### config.mk
export PLATFORM = ihp-sg13g2
export DESIGN_NAME = port_channel_bank
export DESIGN_NICKNAME = d
export VERILOG_FILES = /design/src/rtl/port_channel_bank.sv
export SDC_FILE = /design/constraint.sdc
export NUM_CORES = 1
export LEC_CHECK = 0
export ABC_AREA = 1
export BUFFER_PORTS_ARGS = -buffer_cell sg13g2_buf_2
export CORE_ASPECT_RATIO = 1.75
export CORE_MARGIN = 22
export CORE_UTILIZATION = 60
export DETAILED_ROUTE_END_ITERATION = 10
export PLACE_DENSITY = 0.87
export SYNTH_ARGS = -nofsm -noshare
export SYNTH_HDL_FRONTEND = slang
export SYNTH_SLANG_ARGS = --single-unit
### constraint.sdc
create_clock -name clk -period 2.7 [get_ports clk]
set_input_delay 0.135 -clock clk [delete_from_list [all_inputs] [get_ports clk]]
set_output_delay 0.135 -clock clk [all_outputs]
set_load 0.005 [all_outputs]
### src/rtl/port_channel_bank.sv
// Bank of CH visible output ports fed from shadow registers, with an atomic commit and registered readback.
// Optional macro PORT_BANK_PARITY_EN adds per-channel even parity outputs (ch_par) updated with each commit.
module port_channel_bank #(
  parameter int WIDTH = 8,
  parameter int CH = 4,
  localparam int IDXW = (CH > 1) ? $clog2(CH) : 1
) (
  input  logic                  clk,
  input  logic                  rst_n,
  input  logic                  wr_valid,
  output logic                  wr_ready,
  input  logic [IDXW-1:0]       wr_idx,
  input  logic [WIDTH-1:0]      wr_data,
  input  logic                  commit_req,
  output logic                  commit_ack,
  input  logic [IDXW-1:0]       rd_idx,
  input  logic                  rd_shadow,
  output logic [WIDTH-1:0]      rd_data,
  output logic [CH*WIDTH-1:0]   ch_out,
  output logic [CH-1:0]         dirty,
`ifdef PORT_BANK_PARITY_EN
  output logic [CH-1:0]         ch_par,
`endif
  output logic                  idx_err,
  input  logic                  err_clr
);

  localparam logic [0:0] IDLE   = 1'b0;
  localparam logic [0:0] COMMIT = 1'b1;

  logic [0:0]       state;
  logic [WIDTH-1:0] shadow [CH];
  logic             wr_fire;
  logic             wr_hit;
  logic             rd_hit;
  logic [WIDTH-1:0] rd_sel;

`ifdef PORT_BANK_PARITY_EN
  function automatic logic parity_even(input logic [WIDTH-1:0] d);
    return ^d;
  endfunction
`endif

  assign wr_ready = (state == IDLE);
  assign wr_fire  = wr_valid & wr_ready;

  // Index decode by match so an out-of-range index simply hits nothing
  always_comb begin
    wr_hit = 1'b0;
    rd_hit = 1'b0;
    rd_sel = '0;
    for (int k = 0; k < CH; k++) begin
      if (wr_idx == IDXW'(k)) wr_hit = 1'b1;
      if (rd_idx == IDXW'(k)) begin
        rd_hit = 1'b1;
        rd_sel = rd_shadow ? shadow[k] : ch_out[k*WIDTH +: WIDTH];
      end
    end
  end

  always_ff @(posedge clk or negedge rst_n) begin
    if (!rst_n) begin
      state <= IDLE;
    end else begin
      case (state)
        IDLE:    if (commit_req) state <= COMMIT;
        COMMIT:  state <= IDLE;
        default: state <= IDLE;
      endcase
    end
  end

  // Shadow writes only fire in IDLE, so they never collide with the dirty clear
  always_ff @(posedge clk or negedge rst_n) begin
    if (!rst_n) begin
      for (int k = 0; k < CH; k++) shadow[k] <= '0;
      dirty <= '0;
    end else begin
      if (state == COMMIT) dirty <= '0;
      for (int k = 0; k < CH; k++) begin
        if (wr_fire && (wr_idx == IDXW'(k))) begin
          shadow[k] <= wr_data;
          dirty[k]  <= 1'b1;
        end
      end
    end
  end

  // Visible ports move only on the COMMIT edge, all channels at once
  always_ff @(posedge clk or negedge rst_n) begin
    if (!rst_n) begin
      ch_out     <= '0;
      commit_ack <= 1'b0;
`ifdef PORT_BANK_PARITY_EN
      ch_par     <= '0;
`endif
    end else begin
      commit_ack <= (state == COMMIT);
      if (state == COMMIT) begin
        for (int k = 0; k < CH; k++) begin
          ch_out[k*WIDTH +: WIDTH] <= shadow[k];
`ifdef PORT_BANK_PARITY_EN
          ch_par[k] <= parity_even(shadow[k]);
`endif
        end
      end
    end
  end

  always_ff @(posedge clk or negedge rst_n) begin
    if (!rst_n) begin
      rd_data <= '0;
    end else begin
      rd_data <= rd_sel;
    end
  end

  // Setting wins over a same-cycle clear
  always_ff @(posedge clk or negedge rst_n) begin
    if (!rst_n) begin
      idx_err <= 1'b0;
    end else if ((wr_fire && !wr_hit) || !rd_hit) begin
      idx_err <= 1'b1;
    end else if (err_clr) begin
      idx_err <= 1'b0;
    end
  end

endmodule
### ihp-sg13g2_excerpts/config.mk
# Excerpt of ihp-sg13g2/config.mk
# A value set with ?= is a default, which the design's own settings replace.
export DONT_USE_CELLS += \
sg13g2_lgcp_1 \
sg13g2_sighold \
sg13g2_slgcp_1 \
sg13g2_dfrbp_2
export IO_PLACER_V ?= Metal2
export IO_PLACER_H ?= Metal3
export MIN_ROUTING_LAYER    ?= Metal2
export MAX_ROUTING_LAYER    ?= Metal5
### ihp-sg13g2_excerpts/tech.lef
# Excerpt of ihp-sg13g2/lef/sg13g2_tech.lef
LAYER Metal2
  TYPE ROUTING ;
  DIRECTION VERTICAL ;
  PITCH 0.48 ;
  WIDTH 0.20 ;
END Metal2
LAYER Metal3
  TYPE ROUTING ;
  DIRECTION HORIZONTAL ;
  PITCH 0.42 ;
  WIDTH 0.20 ;
END Metal3
LAYER Metal4
  TYPE ROUTING ;
  DIRECTION VERTICAL ;
  PITCH 0.48 ;
  WIDTH 0.20 ;
END Metal4
LAYER Metal5
  TYPE ROUTING ;
  DIRECTION HORIZONTAL ;
  PITCH 0.42 ;
  WIDTH 0.20 ;
END Metal5
# Excerpt of ihp-sg13g2/lef/sg13g2_stdcell.lef
SITE CoreSite
  CLASS CORE ;
  SIZE 0.48 BY 3.78 ;
END CoreSite
### ihp-sg13g2_excerpts/setRC.tcl
# Excerpt of ihp-sg13g2/setRC.tcl
# Resistance in kohm and capacitance in pF, per um of wire. Final timing uses extracted values instead.
set_layer_rc -layer Metal2 -resistance 2.53519E-03 -capacitance 1.69121E-04
set_layer_rc -layer Metal3 -resistance 1.54329E-03 -capacitance 1.82832E-04
set_layer_rc -layer Metal4 -resistance 6.31424E-04 -capacitance 1.66454E-04
set_layer_rc -layer Metal5 -resistance 6.84051E-04 -capacitance 8.57431E-05
set_wire_rc -signal -resistance 2.07259E-03 -capacitance 1.73072E-04
set_wire_rc -clock -resistance 2.48603E-03 -capacitance 1.44812E-04
### ihp-sg13g2_excerpts/cells.lib
/* An excerpt, not the whole library; the values are those that the flow read. Cells: for some kinds
   of gate, the type with the most instances after synthesis of run 1. It also covers part of the
   worst setup path after synthesis of run 1. Delay tables are given for some arcs of that path.
   Where several tables fit an arc's edges, the slowest sets its delay; tables that set no delay on
   this path are left out. The other tables are samples, cut to their first index points. Other
   cells, attributes and tables are omitted. */
/* ihp-sg13g2/lib/sg13g2_stdcell_typ_1p20V_25C.lib */
library (sg13g2_stdcell_typ_1p20V_25C) {
  delay_model : table_lookup;
  capacitive_load_unit (1,pf);
  leakage_power_unit : "1pW";
  time_unit : "1ns";
  voltage_unit : "1V";
  nom_temperature : 25;
  nom_voltage : 1.2;
  operating_conditions (sg13g2_stdcell_typ_1p20V_25C) {
    process : 1;
    temperature : 25;
    voltage : 1.2;
  }
  lu_table_template (TIMING_DELAY_7x7ds1) {
    variable_1 : input_net_transition;
    variable_2 : total_output_net_capacitance;
  }
  power_lut_template (passive_POWER_7x1ds1) {
    variable_1 : input_transition_time;
  }
  cell (sg13g2_buf_1) {
    area : 7.2576;
    pin (X) {
      direction : "output";
      function : "A";
      timing () {
        related_pin : "A";
        timing_sense : positive_unate;
        timing_type : combinational;
        cell_rise (TIMING_DELAY_7x7ds1) {
          index_1 ("0.0186, 0.0966, 0.174, 0.3294, 0.6408, 1.263, 2.5074");
          index_2 ("0.001, 0.0234, 0.039, 0.0648, 0.108, 0.18, 0.3");
          values ( \
            "0.0497009, 0.115315, 0.158891, 0.230819, 0.350969, 0.551218, 0.884669", \
            "0.0829743, 0.149228, 0.192875, 0.26469, 0.385024, 0.585176, 0.91895", \
            "0.103788, 0.170779, 0.214343, 0.286279, 0.406452, 0.606907, 0.940268", \
            "0.132908, 0.202704, 0.246186, 0.317797, 0.437829, 0.63809, 0.971759", \
            "0.172056, 0.249008, 0.292117, 0.363637, 0.483223, 0.683356, 1.01661", \
            "0.224761, 0.315172, 0.358203, 0.429152, 0.5489, 0.747993, 1.08054", \
            "0.295565, 0.406667, 0.45348, 0.525325, 0.64542, 0.845755, 1.1786" \
          );
        }
      }
    }
    pin (A) {
      direction : "input";
      capacitance : 0.00226339;
    }
  }
  cell (sg13g2_dfrbpq_1) {
    area : 48.9888;
    cell_leakage_power : 510.516;
    pin (Q) {
      direction : "output";
      function : "IQ";
      timing () {
        related_pin : "CLK";
        timing_sense : non_unate;
        timing_type : rising_edge;
        cell_rise (TIMING_DELAY_7x7ds1) {
          index_1 ("0.0186, 0.0966, 0.174, 0.3294, 0.6408, 1.263, 2.5074");
          index_2 ("0.001, 0.0234, 0.039, 0.0648, 0.108, 0.18, 0.3");
          values ( \
            "0.156312, 0.221556, 0.264872, 0.336742, 0.456284, 0.655461, 0.98727", \
            "0.193883, 0.259702, 0.303134, 0.374646, 0.494267, 0.693571, 1.02603", \
            "0.219552, 0.28525, 0.328671, 0.400172, 0.519756, 0.718981, 1.05283", \
            "0.258003, 0.323679, 0.367198, 0.438686, 0.558207, 0.75734, 1.0894", \
            "0.313349, 0.378983, 0.422406, 0.494019, 0.613563, 0.812697, 1.14462", \
            "0.389671, 0.455303, 0.498808, 0.570266, 0.689911, 0.889149, 1.22102", \
            "0.492522, 0.55849, 0.601935, 0.673454, 0.793027, 0.992345, 1.32417" \
          );
        }
      }
    }
    pin (CLK) {
      direction : "input";
      capacitance : 0.00276968;
      internal_power () {
        rise_power (passive_POWER_7x1ds1) {
          index_1 ("0.0186, 0.0966, 0.174");
          values ( \
            "0.0110468, 0.0106605, 0.0106869" \
          );
        }
      }
    }
    pin (D) {
      direction : "input";
      capacitance : 0.00141962;
    }
    pin (RESET_B) {
      direction : "input";
      capacitance : 0.00508666;
    }
    ff (IQ,IQN) {
      clear : "RESET_B'";
      clocked_on : "CLK";
      next_state : "D";
    }
  }
  cell (sg13g2_mux2_1) {
    area : 18.144;
    cell_leakage_power : 246.339;
    pin (X) {
      direction : "output";
      function : "(!S*A0)+(S*A1)";
      timing () {
        related_pin : "S";
        timing_sense : negative_unate;
        timing_type : combinational;
        when : "(A0 * !A1)";
        cell_fall (TIMING_DELAY_7x7ds1) {
          index_1 ("0.0186, 0.0966, 0.174, 0.3294, 0.6408, 1.263, 2.5074");
          index_2 ("0.001, 0.0234, 0.039, 0.0648, 0.108, 0.18, 0.3");
          values ( \
            "0.138607, 0.204684, 0.240811, 0.299048, 0.395457, 0.555442, 0.821987", \
            "0.171992, 0.237997, 0.274246, 0.332492, 0.428918, 0.58914, 0.855724", \
            "0.193266, 0.259153, 0.295551, 0.353757, 0.450214, 0.610351, 0.876965", \
            "0.223782, 0.289763, 0.326061, 0.384371, 0.480781, 0.640974, 0.90745", \
            "0.268417, 0.334422, 0.370815, 0.429111, 0.525507, 0.685743, 0.952196", \
            "0.330238, 0.396961, 0.433315, 0.491585, 0.588106, 0.748273, 1.01484", \
            "0.412935, 0.481315, 0.517845, 0.576458, 0.672935, 0.833431, 1.0999" \
          );
        }
      }
    }
    pin (A0) {
      direction : "input";
      capacitance : 0.00278055;
    }
    pin (A1) {
      direction : "input";
      capacitance : 0.00288461;
    }
    pin (S) {
      direction : "input";
      capacitance : 0.00505031;
    }
  }
  cell (sg13g2_nand2_1) {
    area : 7.2576;
    cell_leakage_power : 81.2456;
    pin (Y) {
      direction : "output";
      function : "!(A*B)";
    }
    pin (A) {
      direction : "input";
      capacitance : 0.00288593;
    }
    pin (B) {
      direction : "input";
      capacitance : 0.00297812;
    }
  }
}
; Word-level counts from Yosys, hierarchy flattened
; Index checks and enable logic that the tools add are counted.
[totals]
output_inout_bits = 47
word_cells = 61
input_bits = 18
ff_bits = 79
[op_classes]
eq_ne = 6
reduce_logical = 15
bitwise_logic = 2
muxes = 25
[ops]
columns = cell, n
row1 = $mux 8, 8
row2 = $mux 1, 15
row3 = $reduce_bool 2->1, 5
row4 = $eq 2x2->1 const B, 4
row5 = $logic_and 1x1->1, 5
row6 = $eq 2x1->1 const B, 2
row7 = $logic_not 2->1, 2
row8 = $mux 4, 1
row9 = $logic_not 1->1, 2
row10 = $pmux 1 s2, 1
row11 = $and 1x1->1, 1
row12 = $logic_or 1x1->1, 1
row13 = $not 1->1, 1

; Logic depth before layout (Yosys ltp)
; Gate-level depths: netlist of run 1.
[depth]
ltp_word = 9
mapped_depth = 7
mapped_depth_nobuf = 5

; Worst setup path before layout of run 1
; Ideal clock, no wire load.
[synth_timing]
path_kind = reg2reg
start = register state
end = register ch_out[24]
path_stages_with_launch = 4
arrival_time_ns = 0.743
t_required_ns = 2.578
path_buffers = 2
slack_ns = 1.835
setup_time_ns = 0.122
synth_period_minus_slack_ns = 0.865
cell_sequence = dfrbpq_1 buf_2 buf_1 mux2_1
[synth_rtl]
columns = element, line
row1 = "start, declared", 31  ; logic [0:0] state;
row2 = "start signal, assigned", 63  ; state <= IDLE;
row3 = "start signal, assigned", 66  ; IDLE: if (commit_req) state <= COMMIT;
row4 = "start signal, assigned", 67  ; COMMIT: state <= IDLE;
row5 = "end signal, assigned by index", 101  ; ch_out[k*WIDTH +: WIDTH] <= shadow[k];
row6 = "end, declared", 19  ; output logic [CH*WIDTH-1:0] ch_out,
; No word-level cell between the ends.

; Worst setup path after layout of run 1
[layout_timing]
start = register state
end = register shadow[15] in the netlist's numbering
[layout_between]
elab_chain_len = 3
[layout_lines]
columns = element, line
row1 = $not 1->1, n/a
row2 = $and 1x1->1, 45  ; assign wr_fire = wr_valid & wr_ready;
row3 = $logic_and 1x1->1, 81  ; if (wr_fire && (wr_idx == IDXW'(k))) begin
row4 = "end signal, assigned by index", 82  ; shadow[k] <= wr_data;
row5 = "end, declared", 32  ; logic [WIDTH-1:0] shadow [CH];
; No other way between the ends.
; A chain may end at the register's enable or synchronous reset.

; Use of the excerpt's cells after synthesis of run 1
[synth_cells_by_type]
columns = lib_cell, n, area_um2
row1 = nand2_1, 138, 1001.5
row2 = dfrbpq_1, 78, 3821.1
row3 = mux2_1, 32, 580.6
row4 = buf_1, 11, 79.8
row5 = types not in the excerpt (14), 114, 1034.2
row6 = all cells, 373, 6517.3

; Slew, load and delay along the worst setup path after synthesis of run 1
; Ideal clock, no wire load.
[synth_launch]
path_kind = reg2reg
launch_clk_at_ns = 0.0000
[synth_arcs]
columns = lib_cell, arc, edge_in_out, input_slew_ns, fanout, load_cap_pF, cell_delay_ns, t_out_ns
row1 = dfrbpq_1, CLK -> Q, rise -> rise, 0.0000, 5, 0.0178, 0.1962, 0.1962
row2 = buf_2, A -> X, rise -> rise, 0.0817, 10, 0.0457, 0.1557, 0.3519
row3 = buf_1, A -> X, rise -> rise, 0.1024, 10, 0.0402, 0.1977, 0.5496
row4 = mux2_1, S -> X, rise -> fall, 0.1715, 1, 0.0014, 0.1938, 0.7435
[synth_path_end]
arrival_time_ns = 0.7435
t_required_ns = 2.5782
slack_ns = 1.8348

==> results of run 1 <==
[repair_timing]
item / in CTS / in global routing
setup endpoints to repair: 0 / 0
endpoints found under the hold margin: 4 / 4
hold buffers: 3 / 3
setup buffers: 0 / 0
[where the power goes]
group / switching (mW) / internal, mW
sequential: 0.119 / 1.90
clock: 0.286 / 0.449
combinational: 0.189 / 0.222
[per-layer routing]
| layer | part of all wire | global-route usage |
|---|---|---|
| Metal3 | 0.39 | 0.110 |
| Metal5 | 0.0018 | 0 |
| Metal2 | 0.51 | 0.226 |
| Metal4 | 0.090 | 0.0106 |
[flip-flops by register name (all words and copies together) (netlist names)]
signal      count
ch_out         32
commit_ack      1
dirty           4
rd_data         8
shadow         32
state           1
[cell families (layout without fill, tap and decap cells)]
kind of cell	after synthesis	count (layout)	share of synthesized area
flip-flops	78	78	0.586
buffers and inverters	31	139	0.0390
multiplexers	32	32	0.0891
other	1	1	0.00111
AND/OR/NAND/NOR	196	196	0.236
AO/OA/AOI/OAI	35	35	0.0487
[cells in the mapped netlist]
master	number	share of area
nand2_1	138	0.15
dfrbpq_1	78	0.59
mux2_1	32	0.089
a21oi_1	31	0.043
nand3_1	18	0.025
nor2_1	18	0.020
nand4_1	16	0.027
buf_1	11	0.012
inv_1	10	0.0084
buf_2	8	0.011
o21ai_1	4	0.0056
buf_8	2	0.0072
nand2_2	2	0.0033
nor2_2	1	0.0017
nor2b_1	1	0.0014
nor3_1	1	0.0014
nor3_2	1	0.0025
tielo	1	0.0011
[worst max-delay path: stages (launching register included)]
cell      delay [ns]
dfrbpq_1        0.25
buf_1           0.19
nor2_2          0.15
buf_1           0.15
nand3_1         0.13
buf_1           0.17
nand2_1         0.06
nand2_1         0.06
[path summary, 6_finish.rpt]
kind / end / slack, ns
worst min register to register: dirty[3] / 0.30
worst max register to register: shadow[15] / 1.41
worst max-delay path: shadow[15] / 1.41
worst min-delay path: shadow[16] / 0.02
min in group asynchronous: ch_out[27] / 0.03
max in group asynchronous: ch_out[15] / 2.03
[area by class of cell]
cell class / instances / area [µm²] / area share
tie cells: 1 / 7.26 / 0.000944
repair buffers: 110 / 967 / 0.126
multi-input cells: 263 / 2430 / 0.317
clock inverters: 2 / 10.9 / 0.00142
flip-flops and latches: 78 / 3820 / 0.497
inverters: 10 / 54.4 / 0.00708
clock buffers: 17 / 392 / 0.0510
[layout by cell type (no fill, tap or decap)]
master,instances
nand2_1,138
dfrbpq_1,78
buf_2,63
buf_1,41
mux2_1,32
a21oi_1,31
nor2_1,18
nand3_1,18
nand4_1,16
buf_8,16
inv_1,12
dlygate4sd3_1,6
o21ai_1,4
nand2_2,2
nor3_1,1
nor2b_1,1
nor3_2,1
nor2_2,1
tielo,1
buf_4,1
==> out/metrics.cfg, run 1 <==
[outcome]
status = finished, violations left
violations = max-fanout violations

[route]
drt-wirelength-per-cell_um = 27.0
dr_wl_metal3_um = 5120
wl_um = 13000
firstDrtPassIters = 4
drcViolationCount = 0
metal2Wirelength_um = 6670
drtIter0Drc = 224
dr_total_vias = 3005
vias_per_cell = 6.25
antenna_left = 0
wl_metal4_um = 1170

[placement]
portBuffers = 62
post-place-ws_ns = 1.45
gp_congestion = 0.531
dp_hpwl_um = 10100
place_area_um2 = 7190
placedCellCount = 456

[final_layout]
n_antenna_cell = 0
drive_above_1_share = 0.175
fin_util = 0.722
nFillCells = 485
syn_to_final_growth_pct = 18.0
nNetsFinal = 499
stdcell_count = 481
design_area_um2 = 7690

[synth]
syn-instance-count = 373
syn_avg_cell_area_um2 = 17.5
synthesis.area_um2 = 6520
ys_warn_count = 1
synth_cell_types = 18
syn_nets = 391
ys_seq_elements = 78
yosysSeqAreaShare = 0.586

[cts]
post_cts_resized = 0
clk_pin_slew_ns = 0.03
cts_max_path_buffers = 2
cts_sinks = 78
root_buffer = buf_4
numCtsBuffers = 17
clk_latency_ns = 0.34
cts_tree = built
cts_max_level = 4

[die]
dieArea_um2 = 22300
core_area_um2 = 10600
boundaryPins = 65
die-height_um = 182
tap_cells = 0
rows = 36
dieWidth_um = 123
initial_core_util = 0.612

[critical_path]
reg2reg_depth = 7
crit_path_max_fanout = 8
setup.worst_path.end_class = flip-flop
r2r-start = state
cp.required_ns = 2.92
startpoint = state
worst-setup-path-type = reg2reg
worstSetupStartpointType = flip-flop
arrival_ns = 1.50

[timing]
tightest_slew_ns = 0.277
tns_ns = 0
fmax_mhz = 778
drv_fanout = 1
rsz0062_at_grt = false
fin_crit_sh = 0.476
post-route-min-period_ns = 1.29
holdWs_ns = 0.0206
hold_viol_final = 0
slew_violations = 0
setup_viol = 0
fin_ws_ns = 1.41
slew_headroom = 0.889
fin_skew_ns = 0.00496

[job]
timing.max_cap.violations = 0

[global_route]
grt_max_degree = 17
grt_overflow = 0
grt_pass1_vias = 2894
grtUsageTotal = 0.0824
grt_antenna_before_repair = 0
grt_pass1_wl_um = 19800

[pwr]
vdd_drop_max_v = 0.00512
power_mw = 3.16
p_leak_nw = 233
power_density_nw_per_um2 = 411

[hold_path]
hold_path_class = in2reg
hold_path_depth = 3
min_from = wr_data[0]

No activity file was read; power rests on OpenSTA's default activity.
==> run 2, diff against run 1 <==
Settings changed: CORE_UTILIZATION 60 to 50, PLACE_DENSITY 0.87 to 0.77.
Clock period 2.7 ns to 1.1 ns, I/O delays scaled along.
==> run 2 against run 1 <==
  * The run still ends with max-fanout violations unresolved
  * Global-route usage fell by 0.77 points
  * Utilization is 7.5 points lower
  * Largest power group unchanged
  * Routed wire length grew 2.7%
  * Sequential power is 150% higher
  * Highest routed layer is now Metal4
  * Via count grew 0.57%
  * Setup slack lost 1.3 ns
  * Count of clock-buffer cells in the layout stayed put
  * Sequential cell count did not move
  * First-iteration DRC count fell by 1.8%
  * Clock power grew to 4.2 times the previous value
  * Final cell count increased by 1.9%
  * Sequential share of layout area shrank 3.1 points
==> out/metrics.cfg, run 2 (synthesized netlist as in run 1, its figures left out) <==
[outcome]
status = finished, violations left  ; unchanged
violations = max-fanout violations  ; unchanged

[placement]
placedCellCount = 460  ; was 456
gp_congestion = 0.521  ; was 0.531
dp_hpwl_um = 10400  ; was 10100 µm
place_area_um2 = 7260  ; was 7190 µm²
portBuffers = 62  ; unchanged

[global_route]
grt_pass1_vias = 2968  ; was 2894
grt_overflow = 0  ; unchanged
grt_max_degree = 17  ; unchanged
grtUsageTotal = 0.0747  ; was 0.0824
grt_pass1_wl_um = 20600  ; was 19800 µm
grt_antenna_before_repair = 0  ; unchanged

[die]
die-height_um = 195  ; was 182 µm
tap_cells = 0  ; unchanged
rows = 39  ; was 36
core_area_um2 = 12700  ; was 10600 µm²
initial_core_util = 0.515  ; was 0.612
dieArea_um2 = 25400  ; was 22300 µm²
dieWidth_um = 130  ; was 123 µm
boundaryPins = 65  ; unchanged

[critical_path]
crit_top_cell = buf_1  ; unchanged
path_cells = nor3_2 > buf_1 > buf_1 > nand3_1 > nand2_1  ; was buf_1 > nor2_2 > buf_1 > nand3_1 > buf_1 > nand2_1 > nand2_1
worstSetupStartpointType = flip-flop  ; unchanged
critPathMaxStageDelay_ns = 0.22  ; was 0.25 ns
arrival_ns = 1.18  ; was 1.50 ns
setup.worst_path.end_class = flip-flop  ; unchanged
cp_slowest_cell = dfrbpq_1  ; unchanged
crit_path_max_fanout = 8  ; unchanged
cp.required_ns = 1.27  ; was 2.92 ns
worst-setup-path-type = reg2reg  ; unchanged

[timing]
fin_skew_ns = 0.00369  ; was 0.00496 ns
tns_ns = 0  ; unchanged
hold_viol_final = 0  ; unchanged
rsz0062_at_grt = false  ; unchanged
tightest_slew_ns = 0.235  ; was 0.277 ns
slew_violations = 0  ; unchanged
post-route-min-period_ns = 1.01  ; was 1.29 ns
drv_fanout = 1  ; unchanged
setup_viol = 0  ; unchanged
fin_crit_sh = 0.919  ; was 0.476
slew_headroom = 0.906  ; was 0.889
fmax_mhz = 990  ; was 778 MHz

[final_layout]
nNetsFinal = 508  ; was 499
syn_to_final_growth_pct = 25.8  ; was 18.0%
drive_above_1_share = 0.190  ; was 0.175
mostFrequentLayoutCell = nand2_1  ; unchanged
final_cell_mix = nand2_1 (138), dfrbpq_1 (78), buf_2 (70)  ; was nand2_1 (138), dfrbpq_1 (78), buf_2 (63)
fin_util = 0.647  ; was 0.722
stdcell_count = 490  ; was 481
n_antenna_cell = 0  ; unchanged
reg_top3 = ch_out (32), shadow (32), rd_data (8)  ; unchanged
design_area_um2 = 8200  ; was 7690 µm²

[route]
vias_per_cell = 6.17  ; was 6.25
dr_total_vias = 3022  ; was 3005
drtIter0Drc = 220  ; was 224
metal2Wirelength_um = 6850  ; was 6670 µm
drt-wirelength-per-cell_um = 27.2  ; was 27.0 µm
firstDrtPassIters = 4  ; unchanged
antenna_left = 0  ; unchanged
drcViolationCount = 0  ; unchanged
dr_wl_metal3_um = 5320  ; was 5120 µm
wl_metal4_um = 1170  ; about the same
wl_um = 13300  ; was 13000 µm

[cts]
numCtsBuffers = 17  ; unchanged
cts_max_path_buffers = 2  ; unchanged
cts_hold_buf = 11  ; was 3
post_cts_resized = 0  ; unchanged
clk_latency_ns = 0.29  ; was 0.34 ns
root_buffer = buf_8  ; was buf_4
cts_max_level = 4  ; unchanged
cts_setup_buffers = 0  ; unchanged
cts_sinks = 78  ; unchanged
clk_pin_slew_ns = 0.03  ; about the same
cts_tree = built  ; unchanged

[pwr]
vdd_drop_max_v = 0.0129  ; was 0.00512 V
p_leak_nw = 338  ; was 233 nW
power_density_nw_per_um2 = 1100  ; was 411 nW/µm²

[hold_path]
hold_path_class = in2reg  ; unchanged

[job]
timing.max_cap.violations = 0  ; unchanged

-- run 2: changes by cell type in the layout (fill, tap and decap cells not counted) --
cell           delta
buf_8            -13
dlygate4sd3_1     +5
buf_2             +7
buf_1             -5
buf_4             -1
buf_16           +16
-- run 2: metrics by stage --
step / hold WS [ns] / power (mW) / setup WS, ns
floorplan: 0.145 / 5.41 / 0.235
global placement: 0.208 / 5.98 / 0.137
detailed placement: 0.212 / 6.02 / 0.103
CTS: 0.0551 / 9.13 / 0.103
global route: 0.0644 / 9.40 / 0.0449
finish: 0.0753 / 9.05 / 0.0896
-- run 2: layer usage --
metal / GRT usage / part of all wire / vias up
Metal5: 0 / 0 / -
Metal2: 0.207 / 0.51 / 1370
Metal3: 0.102 / 0.40 / 117
Metal1: - / - / 1535
Metal4: 0.00290 / 0.087 / 0
-- run 2: path summary, 6_finish.rpt --
check / start / slack (ns) / to / depth (start not counted)
setup reg to reg: state / 0.09 / shadow[29] / 5
max in group asynchronous: rst_n / 0.74 / shadow[22] / 3
min in group asynchronous: rst_n / 0.12 / ch_out[29] / 2
setup / recovery: state / 0.09 / shadow[29] / 5
hold reg to reg: state / 0.27 / commit_ack / 0
hold / removal: wr_valid / 0.08 / shadow[27] / 5
-- run 2: area by class of cell --
| type | count | area [µm²] |
|---|---|---|
| clock inverters | 2 | 10.9 |
| multi-input cells | 263 | 2430 |
| repair buffers | 119 | 1120 |
| inverters | 10 | 54.4 |
| clock buffers | 17 | 749 |
| fillers | 631 | 4470 |
| tie cells | 1 | 7.26 |
| flip-flops and latches | 78 | 3820 |
-- run 2: worst max-delay path, delay by kind of cell (launching register included) --
kind / cells / cell delay [ns]
simple gates: 3 / 0.34
flops: 1 / 0.22
buf+inv: 2 / 0.33
-- run 2: report_power, final --
part | switching (mW) | total (mW) | internal (mW)
combinational | 0.465 | 1.03 | 0.564
sequential | 0.299 | 4.96 | 4.66
clock | 0.885 | 3.06 | 2.18
==> run 3, diff against run 2 <==
Settings changed: CORE_MARGIN 22 to 20, HOLD_SLACK_MARGIN from default to 0.12.
==> run 3 against run 2 <==
  * The flow still finishes with violations (max-fanout violations)
  * Critical path depth is the same
  * Global-route usage grew 0.59 points
  * Routed wire length grew 2.1%
  * Via count grew 1.3%
  * Power grew 0.21%
  * Die area shrank 5.1%
  * Final cell count grew 1.6%
  * Largest power group unchanged
  * Highest routed layer is now Metal5
==> out/metrics.cfg, run 3 (synthesized netlist as in run 1, its figures left out) <==
[final_layout]
stdcell_count = 498  ; was 490
multi_input_area_um2 = 2430  ; unchanged
regArea_um2 = 3820  ; unchanged
drive_above_1_share = 0.195  ; was 0.190
nFillCells = 633  ; was 631
reg_top3 = ch_out (32), shadow (32), rd_data (8)  ; unchanged
final_cell_mix = nand2_1 (138), dfrbpq_1 (78), buf_2 (73)  ; was nand2_1 (138), dfrbpq_1 (78), buf_2 (70)
n_antenna_cell = 0  ; unchanged
mostFrequentLayoutCell = nand2_1  ; unchanged
nNetsFinal = 516  ; was 508
syn_to_final_growth_pct = 27.3  ; was 25.8%

[critical_path]
setup.worst_path.end_class = flip-flop  ; unchanged
path_delay_family = simple AND/OR/NAND/NOR gates  ; unchanged
crit_path_max_fanout = 7  ; was 8
path_cells = nor3_2 > nand2_2 > buf_2 > nand2_1 > nand2_1  ; was nor3_2 > buf_1 > buf_1 > nand3_1 > nand2_1
cp.required_ns = 1.27  ; about the same
worst-setup-path-type = reg2reg  ; unchanged
critPathMaxStageDelay_ns = 0.27  ; was 0.22 ns
crit_buf_inv = 1  ; was 2
crit_top_cell = nand2_1  ; was buf_1
worstSetupStartpointType = flip-flop  ; unchanged
arrival_ns = 1.20  ; was 1.18 ns
cp_slowest_cell = nor3_2  ; was dfrbpq_1

[global_route]
grt_antenna_before_repair = 0  ; unchanged
grtUsageTotal = 0.0807  ; was 0.0747
grt_max_degree = 17  ; unchanged
grt_overflow = 0  ; unchanged
grt_pass1_vias = 3035  ; was 2968
grt_pass1_wl_um = 20800  ; was 20600 µm

[route]
firstDrtPassIters = 4  ; unchanged
wl_metal4_um = 1290  ; was 1170 µm
drcViolationCount = 0  ; unchanged
drt-wirelength-per-cell_um = 27.3  ; was 27.2 µm
drtIter0Drc = 218  ; was 220
vias_per_cell = 6.14  ; was 6.17
dr_total_vias = 3060  ; was 3022
wl_um = 13600  ; was 13300 µm
metal2Wirelength_um = 7040  ; was 6850 µm
antenna_left = 0  ; unchanged
dr_wl_metal3_um = 5230  ; was 5320 µm

[timing]
fin_crit_sh = 0.938  ; was 0.919
tns_ns = 0  ; unchanged
post-route-min-period_ns = 1.03  ; was 1.01 ns
rsz0062_at_grt = false  ; unchanged
fin_skew_ns = 0.00395  ; was 0.00369 ns
drv_fanout = 1  ; unchanged
hold_viol_final = 0  ; unchanged
tightest_slew_ns = 0.276  ; was 0.235 ns
slew_violations = 0  ; unchanged
setup_viol = 0  ; unchanged
holdWs_ns = 0.183  ; was 0.0753 ns
fmax_mhz = 970  ; was 990 MHz
slew_headroom = 0.890  ; was 0.906

[die]
die-height_um = 191  ; was 195 µm
dieArea_um2 = 24100  ; was 25400 µm²
tap_cells = 0  ; unchanged
boundaryPins = 65  ; unchanged
initial_core_util = 0.515  ; unchanged
rows = 39  ; unchanged
dieWidth_um = 126  ; was 130 µm
core_area_um2 = 12700  ; unchanged

[placement]
gp_congestion = 0.512  ; was 0.521
dp_hpwl_um = 10600  ; was 10400 µm
portBuffers = 62  ; unchanged
placedCellCount = 465  ; was 460

[cts]
clk_pin_slew_ns = 0.03  ; about the same
cts_tree = built  ; unchanged
root_buffer = buf_8  ; unchanged
cts_max_level = 4  ; unchanged
cts_max_path_buffers = 2  ; unchanged
numCtsBuffers = 17  ; unchanged
clk_latency_ns = 0.29  ; about the same
cts_setup_buffers = 0  ; unchanged
cts_sinks = 78  ; unchanged

[pwr]
power_mw = 9.07  ; was 9.05 mW
power_density_nw_per_um2 = 1090  ; was 1100 nW/µm²
vdd_drop_max_v = 0.0100  ; was 0.0129 V
p_leak_nw = 329  ; was 338 nW

[outcome]
status = finished, violations left  ; unchanged
violations = max-fanout violations  ; unchanged

[job]
timing.max_cap.violations = 0  ; unchanged

[hold_path]
hold_path_class = in2reg  ; unchanged

## run 3: worst min-delay path, cell delays in order
cell	delay [ns]
buf_2	0.07
nand2_1	0.13
a21oi_1	0.08
nor2_1	0.06
nand2_1	0.05
## run 3: final cells by class
class                      count  share of cell area
clock buffer                  17              0.0903
multi-input combinational    263               0.293
tie                            1            0.000875
sequential                    78               0.460
inverter                      10             0.00656
clock inverter                 2             0.00131
timing repair buffer         127               0.147
## run 3: per-layer routing
metal,share of wire,global-route usage
Metal3,0.38,0.107
Metal4,0.095,0.0102
Metal5,0.0031,0
Metal2,0.52,0.221
## run 3: final timing paths
check / startpoint / end / slack [ns] / cells after the start
setup / recovery: state / shadow[26] / 0.07 / 5
hold / removal: rd_idx[0] / rd_data[7] / 0.18 / 5
setup reg to reg: state / shadow[26] / 0.07 / 5
hold reg to reg: dirty[3] / dirty[3] / 0.30 / 2
max in group asynchronous: rst_n / ch_out[26] / 0.31 / 4
min in group asynchronous: rst_n / ch_out[19] / 0.39 / 2
## run 3: through the flow
| stage | setup WS, ns | util | cell area (µm²) |
|---|---|---|---|
| 5_1_grt | 0.0164 | 0.655 | 8300 |
| 4_1_cts | 0.0643 | 0.655 | 8300 |
| 6_report | 0.0687 | 0.655 | 8300 |
| 3_3_place_gp | 0.103 | 0.577 | 7310 |
| 2_1_floorplan | 0.235 | - | 6520 |
| 3_5_place_dp | 0.0641 | 0.577 | 7310 |
## run 3: power breakdown
group          total, mW  switching [mW]  internal [mW]
Clock               3.06           0.887           2.18
Sequential          4.96           0.300           4.66
Combinational       1.05           0.471          0.574
## run 3: timing repair
action	CTS	global route
hold buffers	14	0
gates resized for setup	0	1
setup endpoints to repair	0	1
endpoints found under the hold margin	40	0
